===== src/rtl/rs_issue_scheduler.sv =====
// Reservation-station scheduler: allocates free RS entries, issues ready ones round-robin
// to a pipelined ALU, and frees each entry once its result is granted onto the CDB.
`ifndef ROB_TAG_BITS
`define ROB_TAG_BITS 4
`endif

module rs_issue_scheduler #(
  parameter int NUM_RS   = 4,
  parameter int FU_LAT   = 2,
  parameter int TAG_BITS = `ROB_TAG_BITS
) (
  input  logic                         clock,
  input  logic                         reset,
  input  logic                         dispatch_valid,
  input  logic [NUM_RS-1:0]            rs_avail_in,
  input  logic [NUM_RS-1:0]            rs_ready_in,
  input  logic [NUM_RS*TAG_BITS-1:0]   rs_tag_in,
  input  logic                         cdb_gnt,
  input  logic                         rob_clear,
  output logic [NUM_RS-1:0]            rs_load_out,
  output logic                         dispatch_stall,
  output logic [NUM_RS-1:0]            rs_use_enable_out,
  output logic                         issue_valid,
  output logic [$clog2(NUM_RS)-1:0]    issue_idx,
  output logic [TAG_BITS-1:0]          issue_tag,
  output logic                         cdb_req,
  output logic [TAG_BITS-1:0]          cdb_tag,
  output logic [NUM_RS-1:0]            rs_free_out
);

  localparam int IDX_W = $clog2(NUM_RS);
  localparam int LAST  = FU_LAT - 1;

  logic [NUM_RS-1:0]   issued_q, issued_d;
  logic [IDX_W-1:0]    rr_ptr_q, rr_ptr_d;
  logic [FU_LAT-1:0]   s_vld_q, s_vld_d;
  logic [IDX_W-1:0]    s_idx_q [FU_LAT];
  logic [IDX_W-1:0]    s_idx_d [FU_LAT];
  logic [TAG_BITS-1:0] s_tag_q [FU_LAT];
  logic [TAG_BITS-1:0] s_tag_d [FU_LAT];
  logic [NUM_RS-1:0]   rs_free_q, rs_free_d;

  logic [NUM_RS-1:0]   alloc_cand, iss_cand;
  logic                alloc_found, iss_found, stall, issue_fire, complete;
  logic [IDX_W-1:0]    alloc_idx, iss_idx, rr_next;
  logic [TAG_BITS-1:0] iss_tag;

  function automatic logic [NUM_RS-1:0] onehot(input logic [IDX_W-1:0] idx);
    onehot      = '0;
    onehot[idx] = 1'b1;
  endfunction

  assign alloc_cand = rs_avail_in & ~issued_q;
  assign iss_cand   = rs_ready_in & ~rs_avail_in & ~issued_q;
  assign stall      = s_vld_q[LAST] && !cdb_gnt;
  assign issue_fire = reset && !stall && !rob_clear && iss_found;
  assign complete   = s_vld_q[LAST] && cdb_gnt && !rob_clear;
  assign iss_tag    = rs_tag_in[int'(iss_idx)*TAG_BITS +: TAG_BITS];
  assign rr_next    = (iss_idx == IDX_W'(NUM_RS - 1)) ? '0 : iss_idx + 1'b1;

  // Lowest-index free entry for allocation
  always_comb begin
    alloc_found = 1'b0;
    alloc_idx   = '0;
    for (int i = NUM_RS - 1; i >= 0; i--) begin
      if (alloc_cand[i]) begin
        alloc_found = 1'b1;
        alloc_idx   = IDX_W'(i);
      end
    end
  end

  // Round-robin search from rr_ptr; modulo done by subtraction so any NUM_RS works
  always_comb begin
    int j;
    j         = 0;
    iss_found = 1'b0;
    iss_idx   = '0;
    for (int k = NUM_RS - 1; k >= 0; k--) begin
      j = int'(rr_ptr_q) + k;
      if (j >= NUM_RS) j = j - NUM_RS;
      if (iss_cand[j]) begin
        iss_found = 1'b1;
        iss_idx   = IDX_W'(j);
      end
    end
  end

  always_comb begin
    rs_load_out       = (reset && dispatch_valid && !rob_clear && alloc_found) ? onehot(alloc_idx) : '0;
    dispatch_stall    = reset && dispatch_valid && !alloc_found;
    issue_valid       = issue_fire;
    issue_idx         = issue_fire ? iss_idx : '0;
    issue_tag         = issue_fire ? iss_tag : '0;
    rs_use_enable_out = issue_fire ? onehot(iss_idx) : '0;
    cdb_req           = reset && !rob_clear && s_vld_q[LAST];
    cdb_tag           = reset ? s_tag_q[LAST] : '0;
    rs_free_out       = reset ? rs_free_q : '0;
  end

  always_comb begin
    issued_d  = issued_q;
    rr_ptr_d  = rr_ptr_q;
    s_vld_d   = s_vld_q;
    s_idx_d   = s_idx_q;
    s_tag_d   = s_tag_q;
    rs_free_d = '0;
    if (rob_clear) begin
      s_vld_d   = '0;
      issued_d  = '0;
      rr_ptr_d  = '0;
      rs_free_d = '1;
    end else begin
      if (complete) begin
        rs_free_d                 = onehot(s_idx_q[LAST]);
        issued_d[s_idx_q[LAST]]   = 1'b0;
      end
      if (issue_fire) begin
        issued_d[iss_idx] = 1'b1;
        rr_ptr_d          = rr_next;
      end
      // ALU pipeline advances only when the last stage is not blocked on the CDB
      if (!stall) begin
        for (int k = 1; k < FU_LAT; k++) begin
          s_vld_d[k] = s_vld_q[k-1];
          s_idx_d[k] = s_idx_q[k-1];
          s_tag_d[k] = s_tag_q[k-1];
        end
        s_vld_d[0] = issue_fire;
        s_idx_d[0] = iss_idx;
        s_tag_d[0] = iss_tag;
      end
    end
  end

  always_ff @(posedge clock) begin
    if (!reset) begin
      issued_q  <= '0;
      rr_ptr_q  <= '0;
      s_vld_q   <= '0;
      rs_free_q <= '0;
      for (int k = 0; k < FU_LAT; k++) begin
        s_idx_q[k] <= '0;
        s_tag_q[k] <= '0;
      end
    end else begin
      issued_q  <= issued_d;
      rr_ptr_q  <= rr_ptr_d;
      s_vld_q   <= s_vld_d;
      rs_free_q <= rs_free_d;
      for (int k = 0; k < FU_LAT; k++) begin
        s_idx_q[k] <= s_idx_d[k];
        s_tag_q[k] <= s_tag_d[k];
      end
    end
  end

endmodule


===== config.mk =====
export PLATFORM = asap7
export DESIGN_NAME = rs_issue_scheduler
export DESIGN_NICKNAME = d
export VERILOG_FILES = /design/src/rtl/rs_issue_scheduler.sv
export SDC_FILE = /design/constraint.sdc
export NUM_CORES = 1
export LEC_CHECK = 0
export BUFFER_PORTS_ARGS = -buffer_cell BUFx2_ASAP7_75t_R
export CORE_MARGIN = 1.5
export CORE_UTILIZATION = 58
export CORNER = WC
export CTS_BUF_LIST = BUFx4_ASAP7_75t_R BUFx8_ASAP7_75t_R
export CTS_CLUSTER_DIAMETER = 5
export CTS_CLUSTER_SIZE = 20
export DETAILED_ROUTE_END_ITERATION = 7
export GPL_TIMING_DRIVEN = 0
export HOLD_SLACK_MARGIN = 8.0
export MAX_ROUTING_LAYER = M5
export PLACE_DENSITY_LB_ADDON = 0.05
export SYNTH_ARGS = -nofsm -noshare
export SYNTH_HDL_FRONTEND = slang
export SYNTH_SLANG_ARGS = --single-unit
export TNS_END_PERCENT = 50

===== constraint.sdc =====
# times in ps, capacitances in fF
create_clock -name clock -period 1355 [get_ports clock]
set_input_delay 67.75 -clock clock [delete_from_list [all_inputs] [get_ports clock]]
set_output_delay 67.75 -clock clock [all_outputs]
set_load 2 [all_outputs]

===== asap7_excerpts/config.mk =====
# Some lines of asap7/config.mk
# A value set with ?= is a default, which the design's own settings replace.
export DONT_USE_CELLS          = *x1p*_ASAP7* *xp*_ASAP7*
export DONT_USE_CELLS          += SDF* ICG*
export IO_PLACER_H             ?= M4
export IO_PLACER_V             ?= M5
export PLACE_DENSITY ?= 0.60
export MIN_ROUTING_LAYER       ?= M2
export MIN_CLK_ROUTING_LAYER   ?= M4
export MAX_ROUTING_LAYER       ?= M7

===== asap7_excerpts/tech.lef =====
# Some lines of asap7/lef/asap7_tech_1x_201209.lef
LAYER M1
  TYPE ROUTING ;
  DIRECTION VERTICAL ;
  PITCH 0.036 ;
  WIDTH 0.018 ;
END M1
LAYER M2
  TYPE ROUTING ;
  DIRECTION HORIZONTAL ;
  WIDTH 0.018 ;
  PITCH 0.045 0.036 ;
END M2
LAYER M3
  TYPE ROUTING ;
  DIRECTION VERTICAL ;
  PITCH 0.036 ;
  WIDTH 0.018 ;
END M3
LAYER M4
  TYPE ROUTING ;
  DIRECTION HORIZONTAL ;
  PITCH 0.048 ;
  WIDTH 0.024 ;
END M4
LAYER M5
  TYPE ROUTING ;
  DIRECTION VERTICAL ;
  PITCH 0.048 ;
  WIDTH 0.024 ;
END M5
LAYER M6
  TYPE ROUTING ;
  DIRECTION HORIZONTAL ;
  PITCH 0.064 ;
  WIDTH 0.032 ;
END M6
LAYER M7
  TYPE ROUTING ;
  DIRECTION VERTICAL ;
  PITCH 0.064 ;
  WIDTH 0.032 ;
  TYPE ROUTING ;
  DIRECTION VERTICAL ;
END M7
# Some lines of asap7/lef/asap7sc7p5t_28_R_1x_220121a.lef
SITE asap7sc7p5t
  CLASS CORE ;
  SIZE 0.054 BY 0.270 ;
END asap7sc7p5t

===== asap7_excerpts/setRC.tcl =====
# Some lines of asap7/setRC.tcl
# Resistance in kohm and capacitance in fF, per um of wire. Final timing uses extracted values instead.
set_layer_rc -layer M2 -resistance 4.62311E-02 -capacitance 1.84542E-01
set_layer_rc -layer M3 -resistance 3.63251E-02 -capacitance 1.53955E-01
set_layer_rc -layer M4 -resistance 2.03083E-02 -capacitance 1.89434E-01
set_layer_rc -layer M5 -resistance 1.93005E-02 -capacitance 1.71593E-01
set_layer_rc -layer M6 -resistance 1.18619E-02 -capacitance 1.76146E-01
set_layer_rc -layer M7 -resistance 1.25311E-02 -capacitance 1.47030E-01
set_wire_rc -signal -resistance 3.23151E-02 -capacitance 1.73323E-01
set_wire_rc -clock -resistance 5.13971E-02 -capacitance 1.44549E-01

===== asap7_excerpts/cells.lib =====
/* Excerpt of the cell library that the flow read, with its values unchanged. It holds, for a
   selection of cell families, the type with the most instances after synthesis. Some cells of the
   worst setup path after synthesis are included. Delay tables are given for some arcs of that path,
   cut to the rows and columns near its slews and loads. Where several tables fit an arc's edges,
   the slowest sets its delay; tables that set no delay on this path are left out. The other tables
   are samples, cut to their first index points. Units and nominal conditions, the same in each
   file, are given once. Other cells, attributes and tables are omitted. */
/* asap7/lib/NLDM/asap7sc7p5t_AO_RVT_SS_nldm_211120.lib.gz */
library (asap7sc7p5t_AO_RVT_SS_nldm_211120) {
  delay_model : table_lookup;
  capacitive_load_unit (1,ff);
  leakage_power_unit : "1pW";
  time_unit : "1ps";
  voltage_unit : "1V";
  nom_temperature : 100;
  nom_voltage : 0.63;
  operating_conditions (PVT_0P63V_100C) {
    process : 1;
    temperature : 100;
    voltage : 0.63;
  }
  lu_table_template (delay_template_7x7_x1) {
    variable_1 : input_net_transition;
    variable_2 : total_output_net_capacitance;
  }
  cell (AO221x1_ASAP7_75t_R) {
    area : 0.1458;
    pin (Y) {
      direction : output;
      function : "(A1 * A2) + (B1 * B2) + (C)";
      timing () {
        related_pin : "B2";
        timing_sense : positive_unate;
        timing_type : combinational;
        when : "(A1 * !A2 * B1 * !C)";
        cell_fall (delay_template_7x7_x1) {
          index_1 ("10, 20");
          index_2 ("0.72, 1.44, 2.88");
          values ( \
            "43.2921, 48.7795, 57.8064", \
            "45.54, 51.0851, 60.1481" \
          );
        }
      }
    }
    pin (A1) {
      direction : input;
      capacitance : 0.437155;
    }
    pin (A2) {
      direction : input;
      capacitance : 0.404668;
    }
    pin (B1) {
      direction : input;
      capacitance : 0.483656;
    }
    pin (B2) {
      direction : input;
      capacitance : 0.451061;
    }
    pin (C) {
      direction : input;
      capacitance : 0.447895;
    }
  }
}
/* asap7/lib/NLDM/asap7sc7p5t_INVBUF_RVT_SS_nldm_220122.lib.gz */
library (asap7sc7p5t_INVBUF_RVT_SS_nldm_211120) {
  lu_table_template (delay_template_7x7_x1) {
    variable_1 : input_net_transition;
    variable_2 : total_output_net_capacitance;
  }
  cell (BUFx6f_ASAP7_75t_R) {
    area : 0.1458;
    pin (Y) {
      direction : output;
      function : "A";
      timing () {
        related_pin : "A";
        timing_sense : positive_unate;
        timing_type : combinational;
        cell_fall (delay_template_7x7_x1) {
          index_1 ("10, 20, 40");
          index_2 ("2.88, 5.76, 11.52");
          values ( \
            "25.3251, 28.6431, 34.2268", \
            "28.8082, 32.1925, 37.8381", \
            "35.6888, 39.0962, 44.7122" \
          );
        }
      }
    }
    pin (A) {
      direction : input;
      capacitance : 1.11924;
    }
  }
  cell (INVx1_ASAP7_75t_R) {
    area : 0.04374;
    leakage_power () {
      value : 707.158;
    }
    pin (Y) {
      direction : output;
      function : "!A";
    }
    pin (A) {
      direction : input;
      capacitance : 0.578766;
    }
  }
  cell (INVx2_ASAP7_75t_R) {
    area : 0.05832;
    pin (Y) {
      direction : output;
      function : "!A";
      timing () {
        related_pin : "A";
        timing_sense : negative_unate;
        timing_type : combinational;
        cell_fall (delay_template_7x7_x1) {
          index_1 ("80, 160");
          index_2 ("1.44, 2.88");
          values ( \
            "23.0666, 31.2309", \
            "31.041, 42.288" \
          );
        }
      }
    }
    pin (A) {
      direction : input;
      capacitance : 1.10936;
    }
  }
}
/* asap7/lib/NLDM/asap7sc7p5t_OA_RVT_SS_nldm_211120.lib.gz */
library (asap7sc7p5t_OA_RVT_SS_nldm_211120) {
  lu_table_template (delay_template_7x7_x1) {
    variable_1 : input_net_transition;
    variable_2 : total_output_net_capacitance;
  }
  cell (OA211x2_ASAP7_75t_R) {
    area : 0.11664;
    pin (Y) {
      direction : output;
      function : "(A1 * B * C) + (A2 * B * C)";
      timing () {
        related_pin : "B";
        timing_sense : positive_unate;
        timing_type : combinational;
        when : "(A1 * A2 * C)";
        cell_fall (delay_template_7x7_x1) {
          index_1 ("10, 20, 40");
          index_2 ("1.44, 2.88");
          values ( \
            "54.3689, 60.5942", \
            "57.5715, 63.7942", \
            "64.5959, 70.8144" \
          );
        }
      }
    }
    pin (A1) {
      direction : input;
      capacitance : 0.452518;
    }
    pin (A2) {
      direction : input;
      capacitance : 0.481403;
    }
    pin (B) {
      direction : input;
      capacitance : 0.364942;
    }
    pin (C) {
      direction : input;
      capacitance : 0.375156;
    }
  }
  cell (OA21x2_ASAP7_75t_R) {
    area : 0.10206;
    leakage_power () {
      value : 2495.68;
    }
    pin (Y) {
      direction : output;
      function : "(A1 * B) + (A2 * B)";
    }
    pin (A1) {
      direction : input;
      capacitance : 0.513005;
    }
    pin (A2) {
      direction : input;
      capacitance : 0.542924;
    }
    pin (B) {
      direction : input;
      capacitance : 0.531608;
    }
  }
}
/* asap7/lib/NLDM/asap7sc7p5t_SEQ_RVT_SS_nldm_220123.lib */
library (asap7sc7p5t_SEQ_RVT_SS_nldm_220123) {
  lu_table_template (delay_template_7x7) {
    variable_1 : input_net_transition;
    variable_2 : total_output_net_capacitance;
  }
  power_lut_template (passive_power_template_7x1) {
    variable_1 : input_transition_time;
  }
  cell (DFFHQNx1_ASAP7_75t_R) {
    area : 0.2916;
    leakage_power () {
      value : 3148.24;
    }
    pin (QN) {
      direction : output;
      function : "IQN";
      timing () {
        related_pin : "CLK";
        timing_sense : non_unate;
        timing_type : rising_edge;
        cell_rise (delay_template_7x7) {
          index_1 ("5, 10, 20");
          index_2 ("2.88, 5.76");
          values ( \
            "89.0468, 110.158", \
            "90.8545, 111.962", \
            "94.5251, 115.641" \
          );
        }
      }
    }
    pin (CLK) {
      direction : input;
      capacitance : 0.446638;
      internal_power () {
        when : "(!D * !QN)";
        fall_power (passive_power_template_7x1) {
          index_1 ("5, 10");
          values ( \
            "0.451302, 0.449199" \
          );
        }
      }
    }
    pin (D) {
      direction : input;
      capacitance : 0.524726;
    }
    ff (IQN,IQNN) {
      clocked_on : "CLK";
      next_state : "!D";
    }
  }
}
/* asap7/lib/NLDM/asap7sc7p5t_SIMPLE_RVT_SS_nldm_211120.lib.gz */
library (asap7sc7p5t_SIMPLE_RVT_SS_nldm_211120) {
  lu_table_template (delay_template_7x7_x1) {
    variable_1 : input_net_transition;
    variable_2 : total_output_net_capacitance;
  }
  cell (AND2x2_ASAP7_75t_R) {
    area : 0.08748;
    leakage_power () {
      value : 2258.46;
    }
    pin (Y) {
      direction : output;
      function : "(A * B)";
    }
    pin (A) {
      direction : input;
      capacitance : 0.447496;
    }
    pin (B) {
      direction : input;
      capacitance : 0.490388;
    }
  }
  cell (AND2x4_ASAP7_75t_R) {
    area : 0.1458;
    pin (Y) {
      direction : output;
      function : "(A * B)";
      timing () {
        related_pin : "B";
        timing_sense : positive_unate;
        timing_type : combinational;
        cell_fall (delay_template_7x7_x1) {
          index_1 ("10, 20, 40");
          index_2 ("2.88, 5.76, 11.52");
          values ( \
            "28.8199, 33.4569, 41.3343", \
            "32.4194, 37.0414, 44.9391", \
            "39.4953, 43.9945, 51.88" \
          );
        }
      }
    }
    pin (A) {
      direction : input;
      capacitance : 0.952813;
    }
    pin (B) {
      direction : input;
      capacitance : 0.914873;
    }
  }
  cell (OR4x1_ASAP7_75t_R) {
    area : 0.10206;
    pin (Y) {
      direction : output;
      function : "(A) + (B) + (C) + (D)";
      timing () {
        related_pin : "A";
        timing_sense : positive_unate;
        timing_type : combinational;
        cell_fall (delay_template_7x7_x1) {
          index_1 ("20, 40");
          index_2 ("0.72, 1.44, 2.88");
          values ( \
            "52.3696, 58.6737, 68.78", \
            "57.2389, 63.5329, 73.6193" \
          );
        }
      }
    }
    pin (A) {
      direction : input;
      capacitance : 0.553988;
    }
    pin (B) {
      direction : input;
      capacitance : 0.50988;
    }
    pin (C) {
      direction : input;
      capacitance : 0.505853;
    }
    pin (D) {
      direction : input;
      capacitance : 0.524946;
    }
  }
}

* After elaboration in Yosys (flattened, before gate mapping) *
Cells that the tools add are included.

word-level totals
  input port bits = 29
  word-level logic and storage cells = 114
  register bits after elaboration = 24
  output and inout bits = 25

operators by class
  $lt $le $gt $ge = 14
  reduce and logical (&&, ||, !) cells = 21
  multiplexer cells = 50
  eq/ne operators = 1
  bitwise logic cells = 11
  add/sub/neg operators = 8
  shifts and indexed selects = 1

operator list
  cell                                                                   number
  32-bit by 4-bit < comparator with 1-bit output, second input constant  4
  32-bit 2-to-1 mux                                                      4
  4-bit 2-to-1 mux                                                       10
  2-bit 2-to-1 mux                                                       10
  1-bit 2-to-1 mux                                                       19
  4-bit AND                                                              4
  16-bit by 5-bit variable part select with 4-bit output                 1
  1-bit logical AND                                                      15
  4-bit NOT                                                              3
  3-bit by 3-bit subtractor with 4-bit output, second input constant     3
  3-bit >= comparator, second input constant                             3
  2-bit by 3-bit < comparator with 1-bit output, second input constant   3
  1-bit binary-select mux with 2-bit select                              4
  2-bit by 2-bit adder with 3-bit output, second input constant          2
  1-bit demux with 2-bit select                                          3
  2-bit by 1-bit >= comparator with 1-bit output, second input constant  3
  1-bit logical NOT                                                      4
  4-bit bitwise OR                                                       1
  2-bit by 3-bit subtractor with 4-bit output, second input constant     1
  2-bit by 1-bit adder with 3-bit output, second input constant          1
  2-bit by 3-bit >= comparator with 1-bit output, second input constant  1
  1-bit NOT                                                              3
  2-bit by 1-bit adder with 2-bit output, second input constant          1
  2-bit == test, second input constant                                   1
  other kinds (2)                                                        2

* Depth between registers and ports, before layout *
  depth in word-level cells = 16
  mapped depth = 9
  mapped depth without buffers = 6

* Least setup slack after synthesis *
Ideal clock, no wire load.

  kind = register to output
  start point = reg issued_q[0]
  end point = out issue_tag[0]
  data required time = 1287.2 ps
  setup slack = 857.1 ps
  path buffers = 2
  cell stages (with the launch flop) = 9
  data arrival time = 430.2 ps
  cells stage by stage = DFFHQNx1 > INVx2 > OR4x1 > AO221x2 > BUFx6f > AND2x4 > AO221x1 > OA211x2 > BUFx6f

between the ends
  word-level cells in the longest chain between the ends = 11
  elaborated cells on any way between the ends = 25
  classes of those cells = 1 x shift; 21 x mux; 2 x bitwise; 1 x reduce/logical

ends and longest elaborated chain
  what                                                                                                line    RTL
  start: declaration                                                                                  34      logic [NUM_RS-1:0] issued_q, issued_d;
  start signal: assignment                                                                            147     issued_q <= issued_d;
  4-bit NOT (*)                                                                                       54      assign iss_cand = rs_ready_in & ~rs_avail_in & ~issued_q;
  4-bit AND (*)                                                                                       54
  1-bit binary-select mux with 2-bit select                                                           82      if (iss_cand[j]) begin
  1-bit 2-to-1 mux (not written as such) (2 in a row)                                                 82
  2-bit 2-to-1 mux / 1-bit 2-to-1 mux (equally long branches) (4 in a row)                            82
  16-bit by 5-bit variable part select with 4-bit output / 1-bit logical AND (equally long branches)  58, 56
  4-bit 2-to-1 mux (*)                                                                                94      issue_tag = issue_fire ? iss_tag : '0;
  end: declaration                                                                                    25      output logic [TAG_BITS-1:0] issue_tag,

Every way passes the cells marked *; elsewhere a longest branch is shown, timed or not. The select of a mux whose other input is x is not followed.

* Worst setup path in the final report *
Ends and elaborated chain as after synthesis.

* Cells and area after synthesis, for the excerpt's cell types *
cells by type
  library cell                   number  total area (sq um)
  INVx1                          29      1.268
  DFFHQNx1                       24      6.998
  OA21x2                         19      1.939
  AND2x2                         15      1.312
  OA211x2                        9       1.050
  AO221x1                        8       1.166
  BUFx6f                         6       0.875
  OR4x1                          3       0.306
  AND2x4                         1       0.146
  INVx2                          1       0.058
  types not in the excerpt (20)  83      8.194
  all cells                      198     23.313

* Slew, load and delay along the worst setup path after synthesis *
Ideal clock, no wire load.

launch
  kind = register to output
  clock arrival at the launching flip-flop = 0.0 ps

arcs
  library cell  timing arc  transitions   input slew (ps)  load capacitance (fF)  arc delay (ps)
  DFFHQNx1      CLK -> QN   rise -> rise  0.0              4.50                   99.1
  INVx2         A -> Y      rise -> fall  80.4             1.06                   21.0
  OR4x1         A -> Y      fall -> fall  22.7             1.51                   59.8
  AO221x2       B2 -> Y     fall -> fall  31.0             2.25                   62.4
  BUFx6f        A -> Y      fall -> fall  27.6             4.92                   33.8
  AND2x4        B -> Y      fall -> fall  15.9             1.79                   29.2
  AO221x1       B2 -> Y     fall -> fall  12.7             0.36                   41.1
  OA211x2       B -> Y      fall -> fall  16.2             1.12                   55.0
  BUFx6f        A -> Y      fall -> fall  22.9             2.00                   28.8

end of the path
  data arrival time = 430.2 ps
  data required time = 1287.2 ps
  setup slack = 857.1 ps

==> run_results.csv <==
group,metric,value,unit
finish,syn_to_final_growth,24.4,%
setup_path,cp.arrival,575,ps
detailed_routing,drt_pass1_iterations,4,
timing,setup_ws,712,ps
floorplanning,start_util,59.4,%
pwr,ir_worst_vdd,650,uV
place,gp_congestion,0.562,
synth,yosysSeqAreaShare,30.0,%
setup_path,path_class,"reg2out",
place,dp_hpwl,403,um
cts,cts_hold_buffers,0,
setup_path,cp-start-kind,"flip-flop",
finish,drive_gt1_share,52.2,%
floorplanning,row_count,23,
synth,synth_seq_cells,24,
cts,clk_latency,77,ps
cts,cts_buffer_depth,2,
synth,synth.most_common_cell,"INVx1",
synth,ys_top_cells_by_area,"DFFHQNx1 30%, OA21x2 8.3%, AND2x2 5.6%, INVx1 5.4%, AND3x1 5.3%",
setup_path,end_kind,"primary output",
cts,cts_tree,"built",
timing,min_period,643,ps
floorplanning,die_h,9.34,um
pwr,power_density,1400,nW/um2
cts,cts_resized,0,
detailed_routing,routedWlPerCell,1.61,um
finish,n_fill_cell,250,
grt,grtUsageTotal,8.72,%
place,dpl.cell_count,297,
floorplanning,coreArea,39.2,um2
synth,synth_top_area_share,30.0,%
timing,report.final.slew_viol_count,0,
synth,postSynthAreaPerCell,0.118,um2
detailed_routing,vias_per_cell,6.55,
floorplanning,die_area,87.2,um2
synth,async_flop_share,0,%
timing,max_clock_freq,1550,MHz
synth,syn_area,23.3,um2
detailed_routing,drt_iter0_drc,49,
finish,final-seq-area,7.00,um2
cts,htreeDepth,1,
synth,synth_cell_type_count,30,
grt,grt_pass1_wl,779,um
finish,antenna_cells,0,
timing,rsz0062_at_grt,"false",
cts,cts_sinks,24,
synth,syn_inst,198,
job,drv_cap,0,
place,io_buffer_count,53,
setup_path,crit_required,1287,ps
cts,path_clk_slew,39,ps
timing,setup_viol,0,
min_path,hold_class,"in2reg",
finish,final_cells,301,
synth,yosysWarnings,1,
timing,slew_headroom,62.9,%
finish,multiInputGateArea,13.1,um2
synth,synth_area_leader_cell,"DFFHQNx1",
status,outcome,"finished, final reports clean",
timing,skew,5.02,ps
timing,worstMarginPinSlew,119,ps
setup_path,path_max_fanout,10,
grt,grt_max_degree,14,
timing,min_period_over_period,47.5,%
detailed_routing,final_antenna_net_count,0,
floorplanning,io_pins,54,
detailed_routing,num_vias,1973,
timing,final-hold-violation-count,0,
synth,synth_ff_type,"DFFHQNx1",
cts,cts_setup_buffers,0,
synth,syn_nets,227,
detailed_routing,drt_wl_total,486,um
cts,cts_buffers,3,
finish,layout.nets,285,
detailed_routing,drc,0,
cts,root_buffer,"BUFx4",
synth,netlist_top_cells_count,"29 x INVx1, 24 x DFFHQNx1, 19 x OA21x2",
pwr,p_leak,389,nW
grt,grt_pass1_vias,1794,
timing,tns,0,ps
place,pre_cts_slack,801,ps
floorplanning,fp.dieW,9.34,um
grt,overflow,0,
## cell families (layout without fill, tap and decap cells)
group / after synthesis / count (layout) / synth area share [%]
simple gates: 70 / 70 / 29.5
compound gates: 54 / 54 / 26.0
buf+inv: 49 / 106 / 13.8
flops: 24 / 24 / 30.0
xor+xnor: 1 / 1 / 0.688
## critical path, cell delays in order (launching register included)
cell and delay (ps):
DFFHQNx1 117, INVx2 24, OR4x1 56, AO21x1 33
BUFx3 38, NAND3x1 50, BUFx6f 47, AO21x1 36
OA211x2 43, BUFx6f 24, BUFx2 28
## sequential cells by signal, summed over array words and instances (netlist names)
register   flops
issued_q       4
s_idx_q        4
rr_ptr_q       2
s_tag_q        8
s_vld_q        2
rs_free_q      4
## worst paths after layout
| path | depth (start not counted) | from | slack, ps | to |
|---|---|---|---|---|
| max | 10 | issued_q[0]$_SDFF_PP0_ | 712 | issue_tag[0] |
| min | 2 | rob_clear | 37 | rs_free_q[0]$_SDFF_PN0_ |
| max reg2reg | 8 | issued_q[0]$_SDFF_PP0_ | 888 | s_tag_q[4]$_SDFFE_PN0P_ |
| min reg2reg | 2 | s_vld_q[0]$_SDFFE_PP0N_ | 98 | s_vld_q[0]$_SDFFE_PP0N_ |
## routing by layer
| layer | up-vias | track usage [%] | part of all wire [%] | wire length [um] |
|---|---|---|---|---|
| M3 | 133 | 12.0 | 43 | 207 |
| M1 | 807 | - | - | - |
| M6 | 0 | - | 0 | 0 |
| M4 | 36 | 2.47 | 9.9 | 48 |
| M2 | 997 | 15.5 | 41 | 200 |
| M7 | - | - | 0 | 0 |
| M5 | 0 | 2.80 | 6.2 | 30 |
## layout make-up
type | instances | area share, %
buffer | 19 | 6.54
clock buffer | 4 | 1.66
inverter | 30 | 4.58
timing repair buffer | 53 | 13.3
tap | 46 | 4.63
sequential | 24 | 24.1
multi-input combinational | 125 | 45.1
## cells in the final DEF (no fill, tap or decap), drive strengths merged, types with 4 or more instances in the layout
| cell type | count |
|---|---|
| BUF | 76 |
| INV | 30 |
| DFFHQN | 24 |
| OA21 | 19 |
| AND2 | 16 |
| AND3 | 15 |
| AO21 | 10 |
| NOR2 | 9 |
| OA211 | 9 |
| AO221 | 9 |
| AND4 | 9 |
| NAND2 | 8 |
| AO32 | 4 |
## power by group
group / switching (mW) / total [mW] / internal, mW
logic: 0.00556 / 0.0125 / 0.00658
registers: 0.000496 / 0.0183 / 0.0177
clock network: 0.00486 / 0.00994 / 0.00508
## metrics by stage
stage               cell area, um2  total power [mW]  utilization [%]  hold slack (ps)
floorplan                     23.3            0.0284                -             84.9
global placement              28.5            0.0314             72.7             96.9
detailed placement            28.5            0.0314             72.7             96.5
CTS                           29.0            0.0408             73.9             37.1
global route                  29.0            0.0418             73.9             37.9
finish                        29.0            0.0407             73.9             36.5
Power figures use the tool's default switching activity.
